The PDK used here is ASAP7 with modified .lib files: the timing, capacitance and power values were changed, while the .lef, .gds and wire RC files are unchanged. All results below are for the modified .lib, and differ from what the original PDK gives.

`config.mk`:
```
export PLATFORM = asap7
export DESIGN_NAME = mult_share_arbiter_flat
export DESIGN_NICKNAME = d
export VERILOG_FILES = /design/src/rtl/mult_share_arbiter_if.sv /design/src/rtl/mult_share_arbiter.sv /design/src/flat_wrapper.sv
export SDC_FILE = /design/constraint.sdc
export NUM_CORES = 1
export LEC_CHECK = 0
export BC_NLDM_LIB_FILES = /design/modified/asap7sc7p5t_AO_RVT_FF_nldm_211120.lib /design/modified/asap7sc7p5t_INVBUF_RVT_FF_nldm_220122.lib /design/modified/asap7sc7p5t_OA_RVT_FF_nldm_211120.lib /design/modified/asap7sc7p5t_SIMPLE_RVT_FF_nldm_211120.lib /design/modified/asap7sc7p5t_SEQ_RVT_FF_nldm_220123.lib
export BUFFER_PORTS_ARGS = -buffer_cell BUFx2_ASAP7_75t_R
export CORE_MARGIN = 1
export CORE_UTILIZATION = 45
export CORNER = BC
export DETAILED_ROUTE_END_ITERATION = 12
export GPL_TIMING_DRIVEN = 0
export HOLD_SLACK_MARGIN = 3.0
export PLACE_DENSITY_LB_ADDON = 0.2
export RECOVER_POWER = 25
export SYNTH_ARGS = -nofsm -noshare
export SYNTH_HDL_FRONTEND = slang
export SYNTH_SLANG_ARGS = --single-unit
```
`constraint.sdc`:
```
# times in ps, capacitances in fF
create_clock -name clk -period 330 [get_ports clk]
set_input_delay 66 -clock clk [delete_from_list [all_inputs] [get_ports clk]]
set_output_delay 66 -clock clk [all_outputs]
set_load 10 [all_outputs]
```
`src/rtl/mult_share_arbiter_if.sv`:
```
// mult_share_arbiter_if: port bundle between the arbiter and the shared Booth multiplier
interface mult_share_arbiter_if #(parameter int L_word = 4);
  logic                  mult_Start;
  logic                  mult_Ready;
  logic [L_word-1:0]     mult_A;
  logic [L_word-1:0]     mult_x;
  logic [2*L_word-1:0]   mult_product;
  modport master(output mult_Start, mult_A, mult_x, input mult_Ready, mult_product);
  modport slave(input mult_Start, mult_A, mult_x, output mult_Ready, mult_product);
endinterface

```
`src/rtl/mult_share_arbiter.sv`:
```
// mult_share_arbiter: round-robin sharing of one multiplier among N_REQ requesters
module mult_share_arbiter #(
  parameter int L_word  = 4,
  parameter int N_REQ   = 4,
  parameter int TIMEOUT = 4*L_word+8
) (
  input  logic                      clk,
  input  logic                      reset,
  input  logic [N_REQ-1:0]          req,
  input  logic [N_REQ*L_word-1:0]   A_in,
  input  logic [N_REQ*L_word-1:0]   x_in,
  output logic [N_REQ-1:0]          ack,
  output logic [N_REQ-1:0]          done,
  output logic [2*L_word-1:0]       result,
  output logic                      err,
  output logic                      busy,
  mult_share_arbiter_if.master      m
);
  localparam int PW = $clog2(N_REQ);
  localparam int CW = $clog2(TIMEOUT+1);
  localparam logic [2:0] IDLE = 3'd0, ISSUE = 3'd1, WAIT_DROP = 3'd2, WAIT_DONE = 3'd3, DELIVER = 3'd4;
  logic [2:0]        state;
  logic [PW-1:0]     rr_ptr, g, pick, cand;
  logic [CW-1:0]     cnt;
  logic              hit, err_r, tmo;
  logic [L_word-1:0] a_r, x_r;
  always_comb begin
    hit  = 1'b0;
    pick = '0;
    cand = '0;
    for (int i = 0; i < N_REQ; i++) begin
      cand = PW'((int'(rr_ptr) + i) % N_REQ);
      if (!hit && req[cand]) begin
        hit  = 1'b1;
        pick = cand;
      end
    end
  end
  assign tmo          = cnt == CW'(TIMEOUT-1);
  assign ack          = (state == ISSUE)   ? N_REQ'(1) << g : '0;
  assign done         = (state == DELIVER) ? N_REQ'(1) << g : '0;
  assign err          = (state == DELIVER) && err_r;
  assign busy         = state != IDLE;
  assign m.mult_Start = state == ISSUE;
  assign m.mult_A     = a_r;
  assign m.mult_x     = x_r;
  always_ff @(posedge clk) begin
    if (reset) begin
      state  <= IDLE;
      rr_ptr <= '0;
      g      <= '0;
      cnt    <= '0;
      result <= '0;
      a_r    <= '0;
      x_r    <= '0;
      err_r  <= 1'b0;
    end else begin
      case (state)
        IDLE: if (hit && m.mult_Ready) begin
          g      <= pick;
          rr_ptr <= pick == PW'(N_REQ-1) ? '0 : pick + 1'b1;
          a_r    <= A_in[pick*L_word +: L_word];
          x_r    <= x_in[pick*L_word +: L_word];
          err_r  <= 1'b0;
          state  <= ISSUE;
        end
        ISSUE: begin
          cnt   <= '0;
          state <= WAIT_DROP;
        end
        WAIT_DROP: if (!m.mult_Ready) begin
          cnt   <= '0;
          state <= WAIT_DONE;
        end else if (tmo) begin
          result <= '0;
          err_r  <= 1'b1;
          state  <= DELIVER;
        end else cnt <= cnt + 1'b1;
        WAIT_DONE: if (m.mult_Ready) begin
          result <= m.mult_product;
          state  <= DELIVER;
        end else if (tmo) begin
          result <= '0;
          err_r  <= 1'b1;
          state  <= DELIVER;
        end else cnt <= cnt + 1'b1;
        default: state <= IDLE;
      endcase
    end
  end
endmodule

```
`src/flat_wrapper.sv`:
```
// flat-port wrapper written by rule: the top's interface ports become plain ports
module mult_share_arbiter_flat 
#(
  parameter int L_word  = 4,
  parameter int N_REQ   = 4,
  parameter int TIMEOUT = 4*L_word+8
)
  (clk, reset, req, A_in, x_in, ack, done, result, err, busy, m_mult_Start, m_mult_A, m_mult_x, m_mult_Ready, m_mult_product);
  mult_share_arbiter_if #(.L_word(L_word)) m_i ();
  input  logic clk;
  input  logic reset;
  input  logic [N_REQ-1:0] req;
  input  logic [N_REQ*L_word-1:0] A_in;
  input  logic [N_REQ*L_word-1:0] x_in;
  output logic [N_REQ-1:0] ack;
  output logic [N_REQ-1:0] done;
  output logic [2*L_word-1:0] result;
  output logic err;
  output logic busy;
  output wire logic [$bits(m_i.mult_Start)-1:0] m_mult_Start;
  output wire logic [$bits(m_i.mult_A)-1:0] m_mult_A;
  output wire logic [$bits(m_i.mult_x)-1:0] m_mult_x;
  input wire logic [$bits(m_i.mult_Ready)-1:0] m_mult_Ready;
  input wire logic [$bits(m_i.mult_product)-1:0] m_mult_product;
  assign m_mult_Start = m_i.mult_Start;
  assign m_mult_A = m_i.mult_A;
  assign m_mult_x = m_i.mult_x;
  assign m_i.mult_Ready = m_mult_Ready;
  assign m_i.mult_product = m_mult_product;
  mult_share_arbiter #(.L_word(L_word), .N_REQ(N_REQ), .TIMEOUT(TIMEOUT)) u_core (.clk(clk), .reset(reset), .req(req), .A_in(A_in), .x_in(x_in), .ack(ack), .done(done), .result(result), .err(err), .busy(busy), .m(m_i));
endmodule
```
`asap7_excerpts/config.mk`:
```
# Excerpt of asap7/config.mk
# A value set with ?= is a default, which the design's own settings replace.
export DONT_USE_CELLS          = *x1p*_ASAP7* *xp*_ASAP7*
export DONT_USE_CELLS          += SDF* ICG*
export PLACE_DENSITY ?= 0.60
export MIN_ROUTING_LAYER       ?= M2
export MIN_CLK_ROUTING_LAYER   ?= M4
export MAX_ROUTING_LAYER       ?= M7
```
`asap7_excerpts/tech.lef`:
```
# Excerpt of asap7/lef/asap7_tech_1x_201209.lef
LAYER M2
  TYPE ROUTING ;
  DIRECTION HORIZONTAL ;
  WIDTH 0.018 ;
  PITCH 0.045 0.036 ;
END M2
LAYER M3
  TYPE ROUTING ;
  DIRECTION VERTICAL ;
  PITCH 0.036 ;
  WIDTH 0.018 ;
END M3
LAYER M4
  TYPE ROUTING ;
  DIRECTION HORIZONTAL ;
  PITCH 0.048 ;
  WIDTH 0.024 ;
END M4
LAYER M5
  TYPE ROUTING ;
  DIRECTION VERTICAL ;
  PITCH 0.048 ;
  WIDTH 0.024 ;
END M5
LAYER M6
  TYPE ROUTING ;
  DIRECTION HORIZONTAL ;
  PITCH 0.064 ;
  WIDTH 0.032 ;
END M6
LAYER M7
  TYPE ROUTING ;
  DIRECTION VERTICAL ;
  PITCH 0.064 ;
  WIDTH 0.032 ;
  TYPE ROUTING ;
  DIRECTION VERTICAL ;
END M7
# Excerpt of asap7/lef/asap7sc7p5t_28_R_1x_220121a.lef
SITE asap7sc7p5t
  CLASS CORE ;
  SIZE 0.054 BY 0.270 ;
END asap7sc7p5t
```
`asap7_excerpts/setRC.tcl`:
```
# Excerpt of asap7/setRC.tcl
# Resistance in kohm and capacitance in fF, per um of wire. Final timing uses extracted values instead.
set_layer_rc -layer M2 -resistance 4.62311E-02 -capacitance 1.84542E-01
set_layer_rc -layer M3 -resistance 3.63251E-02 -capacitance 1.53955E-01
set_layer_rc -layer M4 -resistance 2.03083E-02 -capacitance 1.89434E-01
set_layer_rc -layer M5 -resistance 1.93005E-02 -capacitance 1.71593E-01
set_layer_rc -layer M6 -resistance 1.18619E-02 -capacitance 1.76146E-01
set_layer_rc -layer M7 -resistance 1.25311E-02 -capacitance 1.47030E-01
set_wire_rc -signal -resistance 3.23151E-02 -capacitance 1.73323E-01
set_wire_rc -clock -resistance 5.13971E-02 -capacitance 1.44549E-01
```
`asap7_excerpts/modified/cells.lib`:
```
/* Modified .lib (not the original ASAP7 values) */
/* Excerpt of the modified library that the flow read. It holds, for a selection of cell families,
   the type with the most total area after synthesis of the first run. It also covers part of the
   worst setup path after layout of the first run. Delay tables are given for some arcs of that
   path, cut to the rows and columns near its slews and loads. Further tables are examples, with
   their first few index points only. All files have the units and conditions of the first. Other
   cells, attributes and tables are omitted. */
/* /design/modified/asap7sc7p5t_AO_RVT_FF_nldm_211120.lib (modified) */
library (asap7sc7p5t_AO_RVT_FF_nldm_211120) {
  delay_model : table_lookup;
  capacitive_load_unit (1,ff);
  leakage_power_unit : "1pW";
  time_unit : "1ps";
  voltage_unit : "1V";
  nom_voltage : 0.77;
  lu_table_template (delay_template_7x7_x1) {
    variable_1 : input_net_transition;
    variable_2 : total_output_net_capacitance;
  }
  cell (AO21x1_ASAP7_75t_R) {
    area : 0.08748;
    leakage_power () {
      value : 76.274;
    }
    pin (Y) {
      direction : output;
      function : "(A1 * A2) + (B)";
      timing () {
        related_pin : "A1";
        timing_sense : positive_unate;
        timing_type : combinational;
        cell_rise (delay_template_7x7_x1) {
          index_1 ("5, 10, 20");
          index_2 ("0.72, 1.44");
          values ( \
            "19.4427, 23.0294", \
            "20.8271, 24.4197", \
            "23.1192, 26.7775" \
          );
        }
      }
    }
    pin (A1) {
      direction : input;
      capacitance : 0.700609;
    }
    pin (A2) {
      direction : input;
      capacitance : 0.716615;
    }
    pin (B) {
      direction : input;
      capacitance : 0.716943;
    }
  }
}
/* /design/modified/asap7sc7p5t_INVBUF_RVT_FF_nldm_220122.lib (modified) */
library (asap7sc7p5t_INVBUF_RVT_FF_nldm_211120) {
  lu_table_template (delay_template_7x7_x1) {
    variable_1 : input_net_transition;
    variable_2 : total_output_net_capacitance;
  }
  cell (BUFx2_ASAP7_75t_R) {
    area : 0.0729;
    leakage_power () {
      value : 75.6714;
    }
    pin (Y) {
      direction : output;
      function : "A";
      timing () {
        related_pin : "A";
        timing_sense : positive_unate;
        timing_type : combinational;
        cell_rise (delay_template_7x7_x1) {
          index_1 ("5, 10, 20, 40");
          index_2 ("5.76, 11.52, 23.04");
          values ( \
            "22.9038, 32.1382, 50.2915", \
            "24.7347, 33.9675, 52.1158", \
            "27.9571, 37.1886, 55.3498", \
            "32.4759, 41.7954, 59.9646" \
          );
        }
      }
    }
    pin (A) {
      direction : input;
      capacitance : 0.600124;
    }
  }
  cell (INVx1_ASAP7_75t_R) {
    area : 0.04374;
    leakage_power () {
      value : 41.0964;
    }
    pin (Y) {
      direction : output;
      function : "!A";
      timing () {
        related_pin : "A";
        timing_sense : negative_unate;
        timing_type : combinational;
        cell_rise (delay_template_7x7_x1) {
          index_1 ("10, 20, 40");
          index_2 ("2.88, 5.76");
          values ( \
            "12.7141, 20.3897", \
            "16.235, 23.9147", \
            "21.6551, 30.9147" \
          );
        }
      }
    }
    pin (A) {
      direction : input;
      capacitance : 0.96404;
    }
  }
}
/* /design/modified/asap7sc7p5t_OA_RVT_FF_nldm_211120.lib (modified) */
library (asap7sc7p5t_OA_RVT_FF_nldm_211120) {
  lu_table_template (delay_template_7x7_x1) {
    variable_1 : input_net_transition;
    variable_2 : total_output_net_capacitance;
  }
  power_lut_template (power_template_7x7_x1) {
    variable_1 : input_transition_time;
    variable_2 : total_output_net_capacitance;
  }
  cell (OA21x2_ASAP7_75t_R) {
    area : 0.10206;
    leakage_power () {
      value : 119.577;
    }
    pin (Y) {
      direction : output;
      function : "(A1 * B) + (A2 * B)";
      timing () {
        related_pin : "A1";
        timing_sense : positive_unate;
        timing_type : combinational;
        cell_rise (delay_template_7x7_x1) {
          index_1 ("5, 10");
          index_2 ("1.44, 2.88, 5.76");
          values ( \
            "15.4645, 17.9666, 22.2526", \
            "16.9095, 19.4122, 23.6948" \
          );
        }
      }
      internal_power () {
        related_pin : "B";
        when : "(!A1 * A2)";
        rise_power (power_template_7x7_x1) {
          index_1 ("5, 10");
          index_2 ("1.44, 2.88, 5.76");
          values ( \
            "0.227733, 0.238272, 0.250016", \
            "0.221545, 0.231384, 0.243753" \
          );
        }
      }
    }
    pin (A1) {
      direction : input;
      capacitance : 0.599806;
    }
    pin (A2) {
      direction : input;
      capacitance : 0.629035;
    }
    pin (B) {
      direction : input;
      capacitance : 0.617231;
    }
  }
}
/* /design/modified/asap7sc7p5t_SIMPLE_RVT_FF_nldm_211120.lib (modified) */
library (asap7sc7p5t_SIMPLE_RVT_FF_nldm_250407) {
  lu_table_template (delay_template_7x7) {
    variable_1 : input_net_transition;
    variable_2 : total_output_net_capacitance;
  }
  power_lut_template (power_template_7x7) {
    variable_1 : input_transition_time;
    variable_2 : total_output_net_capacitance;
  }
  cell (AND2x2_ASAP7_75t_R) {
    area : 0.08748;
    cell_leakage_power : 67.6282;
    leakage_power () {
      value : 67.6282;
    }
    pin (Y) {
      direction : output;
      function : "(A * B)";
    }
    pin (A) {
      direction : input;
      capacitance : 0.72953;
    }
    pin (B) {
      direction : input;
      capacitance : 0.744344;
    }
  }
  cell (AND3x1_ASAP7_75t_R) {
    area : 0.08748;
    pin (Y) {
      direction : output;
      function : "(A * B * C)";
      timing () {
        related_pin : "A";
        timing_sense : positive_unate;
        timing_type : combinational;
        cell_rise (delay_template_7x7) {
          index_1 ("10, 20, 40");
          index_2 ("1.44, 2.88, 5.76");
          values ( \
            "35.8276, 43.825, 58.2367", \
            "40.4131, 48.4357, 62.8391", \
            "46.6038, 54.8332, 69.5282" \
          );
        }
      }
      timing () {
        related_pin : "C";
        timing_sense : positive_unate;
        timing_type : combinational;
        cell_rise (delay_template_7x7) {
          index_1 ("40, 80, 160");
          index_2 ("0.72, 1.44");
          values ( \
            "37.3135, 42.1409", \
            "42.1281, 47.0815", \
            "48.6326, 53.9366" \
          );
        }
      }
    }
    pin (A) {
      direction : input;
      capacitance : 0.842785;
    }
    pin (B) {
      direction : input;
      capacitance : 0.790057;
    }
    pin (C) {
      direction : input;
      capacitance : 0.832588;
    }
  }
  cell (NAND2x1_ASAP7_75t_R) {
    area : 0.08748;
    cell_leakage_power : 63.5298;
    leakage_power () {
      value : 63.5298;
    }
    pin (Y) {
      direction : output;
      function : "(!A) + (!B)";
      timing () {
        related_pin : "A";
        timing_sense : negative_unate;
        timing_type : combinational;
        cell_rise (delay_template_7x7) {
          index_1 ("5, 10, 20");
          index_2 ("0.72, 1.44");
          values ( \
            "10.5467, 13.2698", \
            "12.7758, 15.5152", \
            "16.7202, 19.9796" \
          );
        }
      }
    }
    pin (A) {
      direction : input;
      capacitance : 1.07898;
    }
    pin (B) {
      direction : input;
      capacitance : 1.08055;
    }
  }
  cell (NOR2x1_ASAP7_75t_R) {
    area : 0.08748;
    cell_leakage_power : 62.3871;
    leakage_power () {
      value : 62.3871;
    }
    pin (Y) {
      direction : output;
      function : "(!A * !B)";
      timing () {
        related_pin : "A";
        timing_sense : negative_unate;
        timing_type : combinational;
        cell_rise (delay_template_7x7) {
          index_1 ("5, 10, 20");
          index_2 ("0.72, 1.44");
          values ( \
            "7.00172, 8.95111", \
            "8.25938, 10.271", \
            "9.87965, 12.278" \
          );
        }
      }
      internal_power () {
        related_pin : "B";
        rise_power (power_template_7x7) {
          index_1 ("5, 10, 20");
          index_2 ("0.72, 1.44, 2.88");
          values ( \
            "0.676021, 0.691644, 0.704209", \
            "0.658651, 0.671608, 0.688682", \
            "0.655582, 0.662156, 0.673045" \
          );
        }
      }
    }
    pin (A) {
      direction : input;
      capacitance : 1.1766;
    }
    pin (B) {
      direction : input;
      capacitance : 1.19253;
    }
  }
  cell (OR3x1_ASAP7_75t_R) {
    area : 0.08748;
    cell_leakage_power : 54.605;
    leakage_power () {
      value : 54.605;
    }
    pin (Y) {
      direction : output;
      function : "(A) + (B) + (C)";
      timing () {
        related_pin : "A";
        timing_sense : positive_unate;
        timing_type : combinational;
        cell_rise (delay_template_7x7) {
          index_1 ("5, 10, 20");
          index_2 ("0.72, 1.44");
          values ( \
            "10.1852, 12.3074", \
            "11.62, 13.7449", \
            "13.5799, 15.7353" \
          );
        }
      }
    }
    pin (A) {
      direction : input;
      capacitance : 0.928247;
    }
    pin (B) {
      direction : input;
      capacitance : 0.870726;
    }
    pin (C) {
      direction : input;
      capacitance : 0.917701;
    }
  }
  cell (XOR2x2_ASAP7_75t_R) {
    area : 0.16038;
    cell_leakage_power : 156.143;
    leakage_power () {
      value : 156.143;
    }
    pin (Y) {
      direction : output;
      function : "(A * !B) + (!A * B)";
      timing () {
        related_pin : "A";
        timing_sense : non_unate;
        timing_type : combinational;
        cell_rise (delay_template_7x7) {
          index_1 ("5, 10, 20");
          index_2 ("1.44, 2.88, 5.76");
          values ( \
            "24.175, 26.8806, 31.4864", \
            "25.7107, 28.4206, 33.0254", \
            "28.3813, 31.0935, 35.7012" \
          );
        }
      }
    }
    pin (A) {
      direction : input;
      capacitance : 1.3842;
    }
    pin (B) {
      direction : input;
      capacitance : 1.50362;
    }
  }
}
/* /design/modified/asap7sc7p5t_SEQ_RVT_FF_nldm_220123.lib (modified) */
library (asap7sc7p5t_SEQ_RVT_FF_nldm_220123) {
  lu_table_template (delay_template_7x7) {
    variable_1 : input_net_transition;
    variable_2 : total_output_net_capacitance;
  }
  power_lut_template (passive_power_template_7x1) {
    variable_1 : input_transition_time;
  }
  cell (DFFHQNx1_ASAP7_75t_R) {
    area : 0.2916;
    leakage_power () {
      value : 200.428;
    }
    pin (QN) {
      direction : output;
      function : "IQN";
      timing () {
        related_pin : "CLK";
        timing_sense : non_unate;
        timing_type : rising_edge;
        cell_fall (delay_template_7x7) {
          index_1 ("20, 40, 80");
          index_2 ("2.88, 5.76, 11.52");
          values ( \
            "43.0566, 51.3868, 65.2924", \
            "46.7413, 55.0713, 68.9671", \
            "51.6018, 59.9392, 73.8198" \
          );
        }
      }
    }
    pin (CLK) {
      direction : input;
      capacitance : 0.54811;
      internal_power () {
        when : "(!D * !QN)";
        fall_power (passive_power_template_7x1) {
          index_1 ("5, 10, 20");
          values ( \
            "0.759136, 0.753008, 0.747554" \
          );
        }
      }
    }
    pin (D) {
      direction : input;
      capacitance : 0.652417;
    }
    ff (IQN,IQNN) {
      clocked_on : "CLK";
      next_state : "!D";
    }
  }
}
```
Results with the modified .lib:
Cells and area after synthesis of the first run, for the excerpt's cell types
{"lib_cell": "DFFHQNx1", "n": 29, "total_area_um2": 8.456}
{"lib_cell": "OA21x2", "n": 29, "total_area_um2": 2.960}
{"lib_cell": "NOR2x1", "n": 25, "total_area_um2": 2.187}
{"lib_cell": "AND2x2", "n": 21, "total_area_um2": 1.837}
{"lib_cell": "INVx1", "n": 38, "total_area_um2": 1.662}
{"lib_cell": "NAND2x1", "n": 19, "total_area_um2": 1.662}
{"lib_cell": "AO21x1", "n": 17, "total_area_um2": 1.487}
{"lib_cell": "AND3x1", "n": 10, "total_area_um2": 0.875}
{"lib_cell": "BUFx2", "n": 12, "total_area_um2": 0.875}
{"lib_cell": "OR3x1", "n": 8, "total_area_um2": 0.700}
{"lib_cell": "XOR2x2", "n": 1, "total_area_um2": 0.160}
{"lib_cell": "other types (15)", "n": 37, "total_area_um2": 4.695}
{"lib_cell": "total", "n": 246, "total_area_um2": 27.556}

Slew, load and delay along the final worst setup path of the first run
Loads are pin plus wire capacitance. Wire resistance can move a delay away from a plain table lookup.
{"block": "layout_path_start", "path_kind": "register to output", "launch_clk_at_ps": 43.2}
{"lib_cell": "DFFHQNx1", "pins": "CLK->QN", "edge_in_out": "rise->fall", "input_wire_delay_ps": 0.0, "input_slew_ps": 23.5, "load_cap_fF": 5.79, "cell_delay_ps": 51.7, "t_out_ps": 94.9}
{"lib_cell": "INVx1", "pins": "A->Y", "edge_in_out": "fall->rise", "input_wire_delay_ps": 0.9, "input_slew_ps": 37.3, "load_cap_fF": 3.72, "cell_delay_ps": 23.4, "t_out_ps": 119.2}
{"lib_cell": "AND3x1", "pins": "A->Y", "edge_in_out": "rise->rise", "input_wire_delay_ps": 0.2, "input_slew_ps": 31.2, "load_cap_fF": 4.41, "cell_delay_ps": 59.5, "t_out_ps": 178.9}
{"lib_cell": "AND3x1", "pins": "C->Y", "edge_in_out": "rise->rise", "input_wire_delay_ps": 0.6, "input_slew_ps": 56.9, "load_cap_fF": 0.62, "cell_delay_ps": 38.6, "t_out_ps": 218.1}
{"lib_cell": "BUFx2", "pins": "A->Y", "edge_in_out": "rise->rise", "input_wire_delay_ps": 0.0, "input_slew_ps": 16.3, "load_cap_fF": 10.29, "cell_delay_ps": 33.4, "t_out_ps": 251.5}
{"block": "layout_path_end", "t_arrival_ps": 252.7, "required_ps": 264.0, "path_slack_ps": 11.3}

Results with the modified .lib:
==> flow_summary.yaml, run 1 <==
synth:
  ys_async_sr_fraction: 0
  synth_comb_area_leader: "simple AND/OR/NAND/NOR gates"
  synth_area_leaders: "DFFHQNx1, OA21x2, NOR2x1"
  syn_avg_cell_area_sq_um: 0.112
  yosys_warnings: 1
  ys_ff_latch: 29
  yosys.area_share.simple: 0.306
  seq_area_frac_synth: 0.307
  synth.top_cell.area_share: 0.307
  synthDistinctLibCells: 26
  netlist_area_sq_um: 27.6
  synthAdderAreaFrac: 0
  synth_cells: 246
  synth.largest_area_cell: "DFFHQNx1"
  synthXorXnorAreaFrac: 0.00582
  synth_compound_area_frac: 0.284
  syn_nets: 293
  synth_flop_cell: "DFFHQNx1"
global_routing:
  grtUsageTotal: 0.0720
  grt_max_degree: 11
  grt_first_pass_wirelength_um: 909
  grt_pass1_vias: 2103
  gr-total-overflow: 0
cts:
  root_buffer: "BUFx2"
  post-cts-setup-buffer-count: 0
  post_cts_resize_count: 0
  clkTransAtPathRegs_ps: 24
  insertion_delay_ps: 44
  cts_max_path_buffers: 2
  cts_buffers: 5
  cts_tree: "built"
  htree_levels: 2
  cts_sinks: 29
  hold_buffers: 0
floorplanning:
  floorplan.initialDensity: 0.469
  die-area_sq_um: 96.5
  die_h_um: 9.83
  ios: 74
  num_rows: 28
  die_w_um: 9.83
  core_sq_um: 58.8
placed_design:
  gp_congestion: 0.538
  place_ws_ps: -26.2
  dp_hpwl_um: 453
  numPortBuffers: 72
finish:
  multiInputGateArea_sq_um: 16.4
  regArea_sq_um: 8.46
  nets: 372
  fillers: 372
  final_common_cell: "BUFx2"
  diodes: 0
  drive_gt1_frac: 0.512
  final_cell_mix: "BUFx2, INVx1, OA21x2, DFFHQNx1, NOR2x1"
  area.growth.synth_to_final_pct: 26.5
drt:
  drt-pass1-iter-count: 2
  m2_length_um: 208
  routed_via_density: 6.00
  m3_length_um: 249
  vias: 2281
  wl_per_cell_um: 1.44
  m4_length_um: 51
  totalWireLength_um: 546
  ant_nets: 0
  drt_iter0_drc: 27
  drc: 0
  top_layer_used: "M5"
worst_setup_path:
  reg2regPathDepth: 7
  critPathRequiredTime_ps: 264
  cp.arrival_ps: 253
  rr_startpoint: "u_core.rr_ptr[1]"
  critPathLaunchType: "register"
  end_kind: "primary output"
  path_max_fanout: 6
  r2r-end: "u_core.m.mult_A[0]"
  regToRegSetupSlack_ps: 21
  crit_type: "register to primary output"
sta:
  period_share: 0.966
  slew_headroom: 0.591
  period_needed_ps: 319
  drv_slew: 0
  worst_pin_slew_ps: 131
  setup_ws_ps: 11.3
  clock.fmax_ghz: 3.14
  rsz0062_at_grt: "false"
  setup_viol: 0
  setup_tns_ps: 0
  fin_worst_skew_ps: 2.81
  hold_violations: 0
pwr:
  ir_drop_mv: 2.58
  p_total_w: 0.000422
  p_leak_nw: 22.3
  power_density_nw_per_um2: 12100
min_path:
  whs_endpoint: "u_core.result[4]"
  whs_path_depth: 2
  hold_class: "register to register"
  min_from: "u_core.result[4]"
job:
  drv_cap: 0
outcome:
  status: "finished clean"
flip-flops by register name, indices dropped and copies added (netlist names):
register	cells
u_core.g	2
u_core.result	8
u_core.rr_ptr	2
u_core.m.mult_A	4
u_core.m.mult_x	4
u_core.cnt	5
u_core.err_r	1
u_core.state	3
stage by stage:
step | area [sq um] | utilization | cells | hold slack, ps
global placement | 34.4 | 0.586 | 374 | 47.3
floorplan | 27.6 | - | 246 | 46.6
finish | 34.9 | 0.593 | 380 | 48.2
CTS | 34.9 | 0.593 | 380 | 48.3
detailed placement | 34.4 | 0.586 | 374 | 47.5
global route | 34.9 | 0.593 | 380 | 49.8
worst max-delay path: stages, from the launching register on:
cell,delay (ps)
DFFHQNx1,52
INVx1,23
AND3x1,60
AND3x1,39
BUFx2,33
per-layer routing:
layer	vias to the layer above	global-route usage
M1	970	-
M2	1150	0.144
M3	120	0.135
M4	41	0.0400
M5	0	0.0369
M6	0	0
M7	-	0
power breakdown:
part           internal, W  switching [W]   total, W
Clock            0.0000284      0.0000449  0.0000734
Sequential        0.000153     0.00000802   0.000161
Combinational    0.0000933      0.0000938   0.000187
Total             0.000275       0.000147   0.000422
cell families (layout without fill, tap and decap cells):
logic type | count (synthesis) | after routing
simple gates | 93 | 93
flops | 29 | 29
xor+xnor | 1 | 1
buf+inv | 51 | 129
compound gates | 72 | 72
Yosys cell counts, types with 2 or more instances:
| cell type | instances |
|---|---|
| AND2x4 | 2 |
| NAND2x1 | 19 |
| AND2x2 | 21 |
| OR2x2 | 4 |
| AO221x1 | 5 |
| OA21x2 | 29 |
| DFFHQNx1 | 29 |
| BUFx2 | 12 |
| INVx1 | 38 |
| AOI211x1 | 2 |
| NOR2x1 | 25 |
| AO21x1 | 17 |
| OR3x1 | 8 |
| AND3x1 | 10 |
| OA211x2 | 14 |
worst max path at each step:
stage	startpoint	endpoint	slack, ps
after floorplan	u_core.state[0]	ack[0]	1
after global placement	req[0]	u_core.m.mult_A[0]	-28
after detailed placement	req[0]	u_core.m.mult_A[0]	-26
after CTS	u_core.state[0]	ack[1]	11
after global routing	u_core.state[0]	ack[2]	0.3
final	u_core.state[0]	ack[2]	11
layout make-up:
class | count | share of cell area
Multi-Input combinational cell | 166 | 0.471
Sequential cell | 29 | 0.243
Timing Repair Buffer | 72 | 0.151
Inverter | 38 | 0.0477
Tap cell | 56 | 0.0468
Buffer | 13 | 0.0293
Clock buffer | 5 | 0.0105
Clock inverter | 1 | 0.00167
Power figures use the tool's default switching activity.
==> inputs of run 2 (changes only) <==
Settings changed: CTS_BUF_LIST from default to BUFx16f_ASAP7_75t_R, TNS_END_PERCENT from default to 5.
Results with the modified .lib:
==> run 2 against run 1 <==
  * First-iteration DRC count rose by 41%
  * Non-clock buffer count unchanged
  * Largest power group is now clock
  * Clock power rose to 3.4 times the previous value
  * Fmax up 1.5%
  * Clock skew fell by 1.3 ps
  * Routed wire length is 1.5% higher
  * Final cell count unchanged
  * Total power up 41%
  * Critical path type is now input pin to register
  * Highest routed layer unchanged
  * Global-route usage rose by 0.13 points
  * Sequential power about the same
  * Sequential share of layout area decreased by 0.83 points
==> flow_summary.yaml, run 2 (synthesis results as in run 1) <==
placed_design:
  dp_cells: 374
  dp_hpwl_um: 453
  numPortBuffers: 72
  place_ws_ps: -26.2
  gp_congestion: 0.538
worst_setup_path:
  cp.arrival_ps: 345
  rr_startpoint: "u_core.rr_ptr[1]"
  path_max_fanout: 10
  critPathLaunchType: "input pin"
  reg2regPathDepth: 7
  r2r-end: "u_core.m.mult_A[0]"
  path_cells: "BUFx2 > AND2x4 > AO21x2 > AOI211x1 > BUFx6f > AND2x4 > OA211x2 > AO221x2"
  max_stage_delay_ps: 70
  cp_slowest_cell: "AOI211x1"
  end_kind: "register"
  regToRegSetupSlack_ps: 21
  crit_type: "input pin to register"
  critPathRequiredTime_ps: 361
  crit_top_cell: "AND2x4"
cts:
  cts_tree: "built"
  cts_sinks: 29
  cts_buffers: 5
  post-cts-setup-buffer-count: 0
  cts_max_path_buffers: 2
  hold_buffers: 0
  post_cts_resize_count: 0
  insertion_delay_ps: 37
  root_buffer: "BUFx16f"
  clkTransAtPathRegs_ps: 8
  htree_levels: 2
finish:
  nets: 372
  final_common_cell: "BUFx2"
  largest_register_ffs: 8
  reg_top3: "u_core.result (8), u_core.cnt (5)"
  final_cell_mix: "BUFx2, INVx1, OA21x2, DFFHQNx1, NOR2x1"
  area.growth.synth_to_final_pct: 31.0
  diodes: 0
  drive_gt1_frac: 0.512
  fin_util: 0.614
  top_register: "u_core.result"
  fillers: 372
  final_cell_count_no_fill: 380
sta:
  clock.fmax_ghz: 3.18
  rsz0062_at_grt: "false"
  drv_slew: 0
  setup_viol: 0
  hold_violations: 0
  fin_worst_skew_ps: 1.54
  period_share: 0.952
  worst_pin_slew_ps: 131
  period_needed_ps: 314
  slew_headroom: 0.591
  setup_ws_ps: 15.9
global_routing:
  grt_pass1_vias: 2127
  grt_first_pass_wirelength_um: 924
  grt_max_degree: 11
  grtUsageTotal: 0.0733
  gr-total-overflow: 0
min_path:
  whs_endpoint: "u_core.result[1]"
  whs_path_depth: 2
  min_from: "u_core.result[1]"
  hold_class: "register to register"
drt:
  drt-pass1-iter-count: 2
  drc: 0
  m2_length_um: 207
  m3_length_um: 257
  drt_iter0_drc: 38
  wl_per_cell_um: 1.46
  routed_via_density: 5.94
  ant_nets: 0
  totalWireLength_um: 554
  vias: 2257
  m4_length_um: 53
job:
  drv_cap: 0
floorplanning:
  num_rows: 28
  die_h_um: 9.83
  floorplan.initialDensity: 0.469
  die-area_sq_um: 96.5
  ios: 74
  die_w_um: 9.83
  core_sq_um: 58.8
outcome:
  status: "finished clean"
pwr:
  p_leak_nw: 23.6
  power_density_nw_per_um2: 16500
  ir_drop_mv: 4.92
==> run 2: cell count changes in the layout (fill, tap and decap cells not counted) <==
cell     delta
BUFx16f     +5
BUFx2       -5
==> run 2: layout make-up <==
type / instances / area, sq um / area share
Multi-Input combinational cell: 166 / 16.4 / 0.455
Sequential cell: 29 / 8.46 / 0.234
Timing Repair Buffer: 72 / 5.25 / 0.145
Inverter: 38 / 1.66 / 0.0460
Tap cell: 56 / 1.63 / 0.0452
Clock buffer: 5 / 1.60 / 0.0444
Buffer: 13 / 1.02 / 0.0283
Clock inverter: 1 / 0.0583 / 0.00162
==> run 2: worst max-delay path: cells and delay by family <==
| kind | cells | cell delay [ps] |
|---|---|---|
| AND/OR/NAND/NOR | 2 | 59 |
| buffers and inverters | 2 | 64 |
| AO/OA/AOI/OAI | 4 | 153 |
==> run 2: stage by stage <==
step	instance area, sq um	hold WS (ps)	total power [W]	setup TNS (ps)
after CTS	36.1	48.2	0.000598	0
after detailed placement	34.4	47.5	0.000354	-129
final	36.1	48.0	0.000596	0
after floorplan	27.6	46.6	0.000316	0
after global routing	36.1	50.0	0.000609	0
after global placement	34.4	47.3	0.000354	-137
==> run 2: routing by layer <==
metal  vias up  GRT usage  part of all wire
M1         970          -                 -
M2        1128      0.145              0.37
M3         118      0.139              0.46
M4          41     0.0408             0.096
M5           0     0.0356             0.065
M6           0          0                 0
M7           -          0                 0
==> run 2: worst max-delay path by stage <==
stage,from,to,slack (ps)
after floorplan,u_core.state[0],ack[0],1
after global placement,req[0],u_core.m.mult_A[0],-28
after detailed placement,req[0],u_core.m.mult_A[0],-26
after CTS,req[0],u_core.m.mult_A[0],17
after global routing,req[0],u_core.m.mult_A[0],11
final,req[0],u_core.m.mult_A[0],16
==> run 2: power by group <==
group | internal [W] | leakage, nW | total [W] | switching (W)
sequential | 0.000156 | 6.31 | 0.000164 | 0.00000805
clock | 0.000185 | 1.46 | 0.000246 | 0.0000606
combinational | 0.0000933 | 15.8 | 0.000187 | 0.0000938
==> inputs of run 3 (changes only) <==
Settings changed: PLACE_DENSITY from default to 0.73, PLACE_DENSITY_LB_ADDON 0.2 to default.
Results with the modified .lib:
==> run 3 against run 2 <==
  * Total power up 2.1%
  * Die area unchanged
  * Final cell count up 0.53%
  * Sequential share of layout area down 0.085 points
  * Combinational power about the same
  * Non-clock buffer count unchanged
  * Fmax up 0.15%
  * Critical endpoint unchanged
==> flow_summary.yaml, run 3 (synthesis results as in run 1) <==
sta:
  drv_slew: 0
  hold_ws_ps: 47.8
  fin_worst_skew_ps: 2.08
  slew_headroom: 0.601
  period_share: 0.950
  hold_violations: 0
  worst_pin_slew_ps: 128
  period_needed_ps: 314
  rsz0062_at_grt: "false"
  setup_viol: 0
  clock.fmax_ghz: 3.19
pwr:
  ir_drop_mv: 4.14
  power_density_nw_per_um2: 16800
  p_leak_nw: 23.7
  p_total_w: 0.000609
drt:
  drc: 0
  drt-pass1-iter-count: 4
  drt_iter0_drc: 40
  vias: 2295
  wl_per_cell_um: 1.50
  ant_nets: 0
  totalWireLength_um: 574
  routed_via_density: 6.01
job:
  drv_cap: 0
worst_setup_path:
  path_max_fanout: 10
  cp_slowest_cell: "AOI211x1"
  critPathRequiredTime_ps: 362
  max_stage_delay_ps: 68
  cp.arrival_ps: 346
  end_kind: "register"
  path_cells: "BUFx2 > AND2x4 > AO21x2 > AOI211x1 > BUFx6f > AND2x4 > OA211x2 > AO221x2"
  critPathLaunchType: "input pin"
  crit_top_cell: "AND2x4"
  critPathTopFamily: "compound AO/OA/AOI/OAI gates"
  crit_type: "input pin to register"
  crit_buf_inv: 2
placed_design:
  dp_hpwl_um: 467
  gp_congestion: 0.524
  numPortBuffers: 72
  place_area_sq_um: 34.4
finish:
  final_cell_area_sq_um: 36.2
  largest_register_ffs: 8
  final_cell_mix: "BUFx2, INVx1, OA21x2, DFFHQNx1, NOR2x1"
  final_common_cell: "BUFx2"
  nets: 372
  drive_gt1_frac: 0.515
  fillers: 361
  area.growth.synth_to_final_pct: 31.5
  diodes: 0
  fin_util: 0.616
  top_register: "u_core.result"
  reg_top3: "u_core.result (8), u_core.cnt (5)"
global_routing:
  grt_pass1_vias: 2290
  grt_max_degree: 11
  grtUsageTotal: 0.0753
  m3_usage: 0.148
  busiest_layer: "M2"
  gr-total-overflow: 0
  gr-usage-m2: 0.148
  use_m4: 0.0387
  grt_first_pass_wirelength_um: 958
cts:
  cts_buffers: 5
  post-cts-setup-buffer-count: 0
  cts_max_path_buffers: 2
  htree_levels: 2
  clkTransAtPathRegs_ps: 9
  hold_buffers: 0
  insertion_delay_ps: 38
  cts_tree: "built"
  post_cts_resize_count: 0
  cts_sinks: 29
  root_buffer: "BUFx16f"
floorplanning:
  floorplan.initialDensity: 0.469
  die_w_um: 9.83
  num_rows: 28
  die-area_sq_um: 96.5
  core_sq_um: 58.8
  die_h_um: 9.83
  ios: 74
min_path:
  hold_class: "register to register"
outcome:
  status: "finished clean"
## run 3: path summary, 6_finish.rpt
path | end | slack (ps) | startpoint | depth (start not counted)
setup / recovery | u_core.m.mult_A[0] | 16 | req[0] | 8
hold / removal | u_core.result[7] | 48 | u_core.result[7] | 2
setup reg to reg | u_core.m.mult_A[0] | 17 | u_core.rr_ptr[1] | 7
hold reg to reg | u_core.result[7] | 48 | u_core.result[7] | 2
## run 3: final cells by class
class,count,area (sq um),area share
inverters,38,1.66,0.0459
well taps,56,1.63,0.0451
clock buffers,5,1.60,0.0443
clock inverters,3,0.190,0.00523
repair buffers,72,5.25,0.145
flip-flops and latches,29,8.46,0.233
multi-input cells,166,16.4,0.453
plain buffers,13,1.02,0.0282
## run 3: report_power, final
part / total [W] / switching, W / internal (W)
clock: 0.000258 / 0.0000701 / 0.000188
combinational: 0.000188 / 0.0000945 / 0.0000933
sequential: 0.000163 / 0.00000796 / 0.000155
## run 3: layer usage
layer	share of wire	routed length, um	vias up
M7	0	0	-
M6	0	0	0
M5	0.061	35	0
M4	0.094	54	48
M3	0.46	265	133
M2	0.38	217	1142
M1	-	-	972
## run 3: through the flow
step | instances | setup TNS [ps] | worst slack (ps)
3_3_place_gp | 374 | -95.7 | -22.5
2_1_floorplan | 246 | 0 | 1.16
6_report | 382 | 0 | 16.4
4_1_cts | 382 | 0 | 18.8
3_5_place_dp | 374 | -105 | -23.9
5_1_grt | 382 | 0 | 10.5
## run 3: worst reg2reg max path, delay by kind of cell (launching register included)
| kind | cells | stage delay, ps |
|---|---|---|
| AO/OA/AOI/OAI | 3 | 111 |
| AND/OR/NAND/NOR | 2 | 88 |
| buffers and inverters | 2 | 66 |
| flip-flops | 1 | 44 |
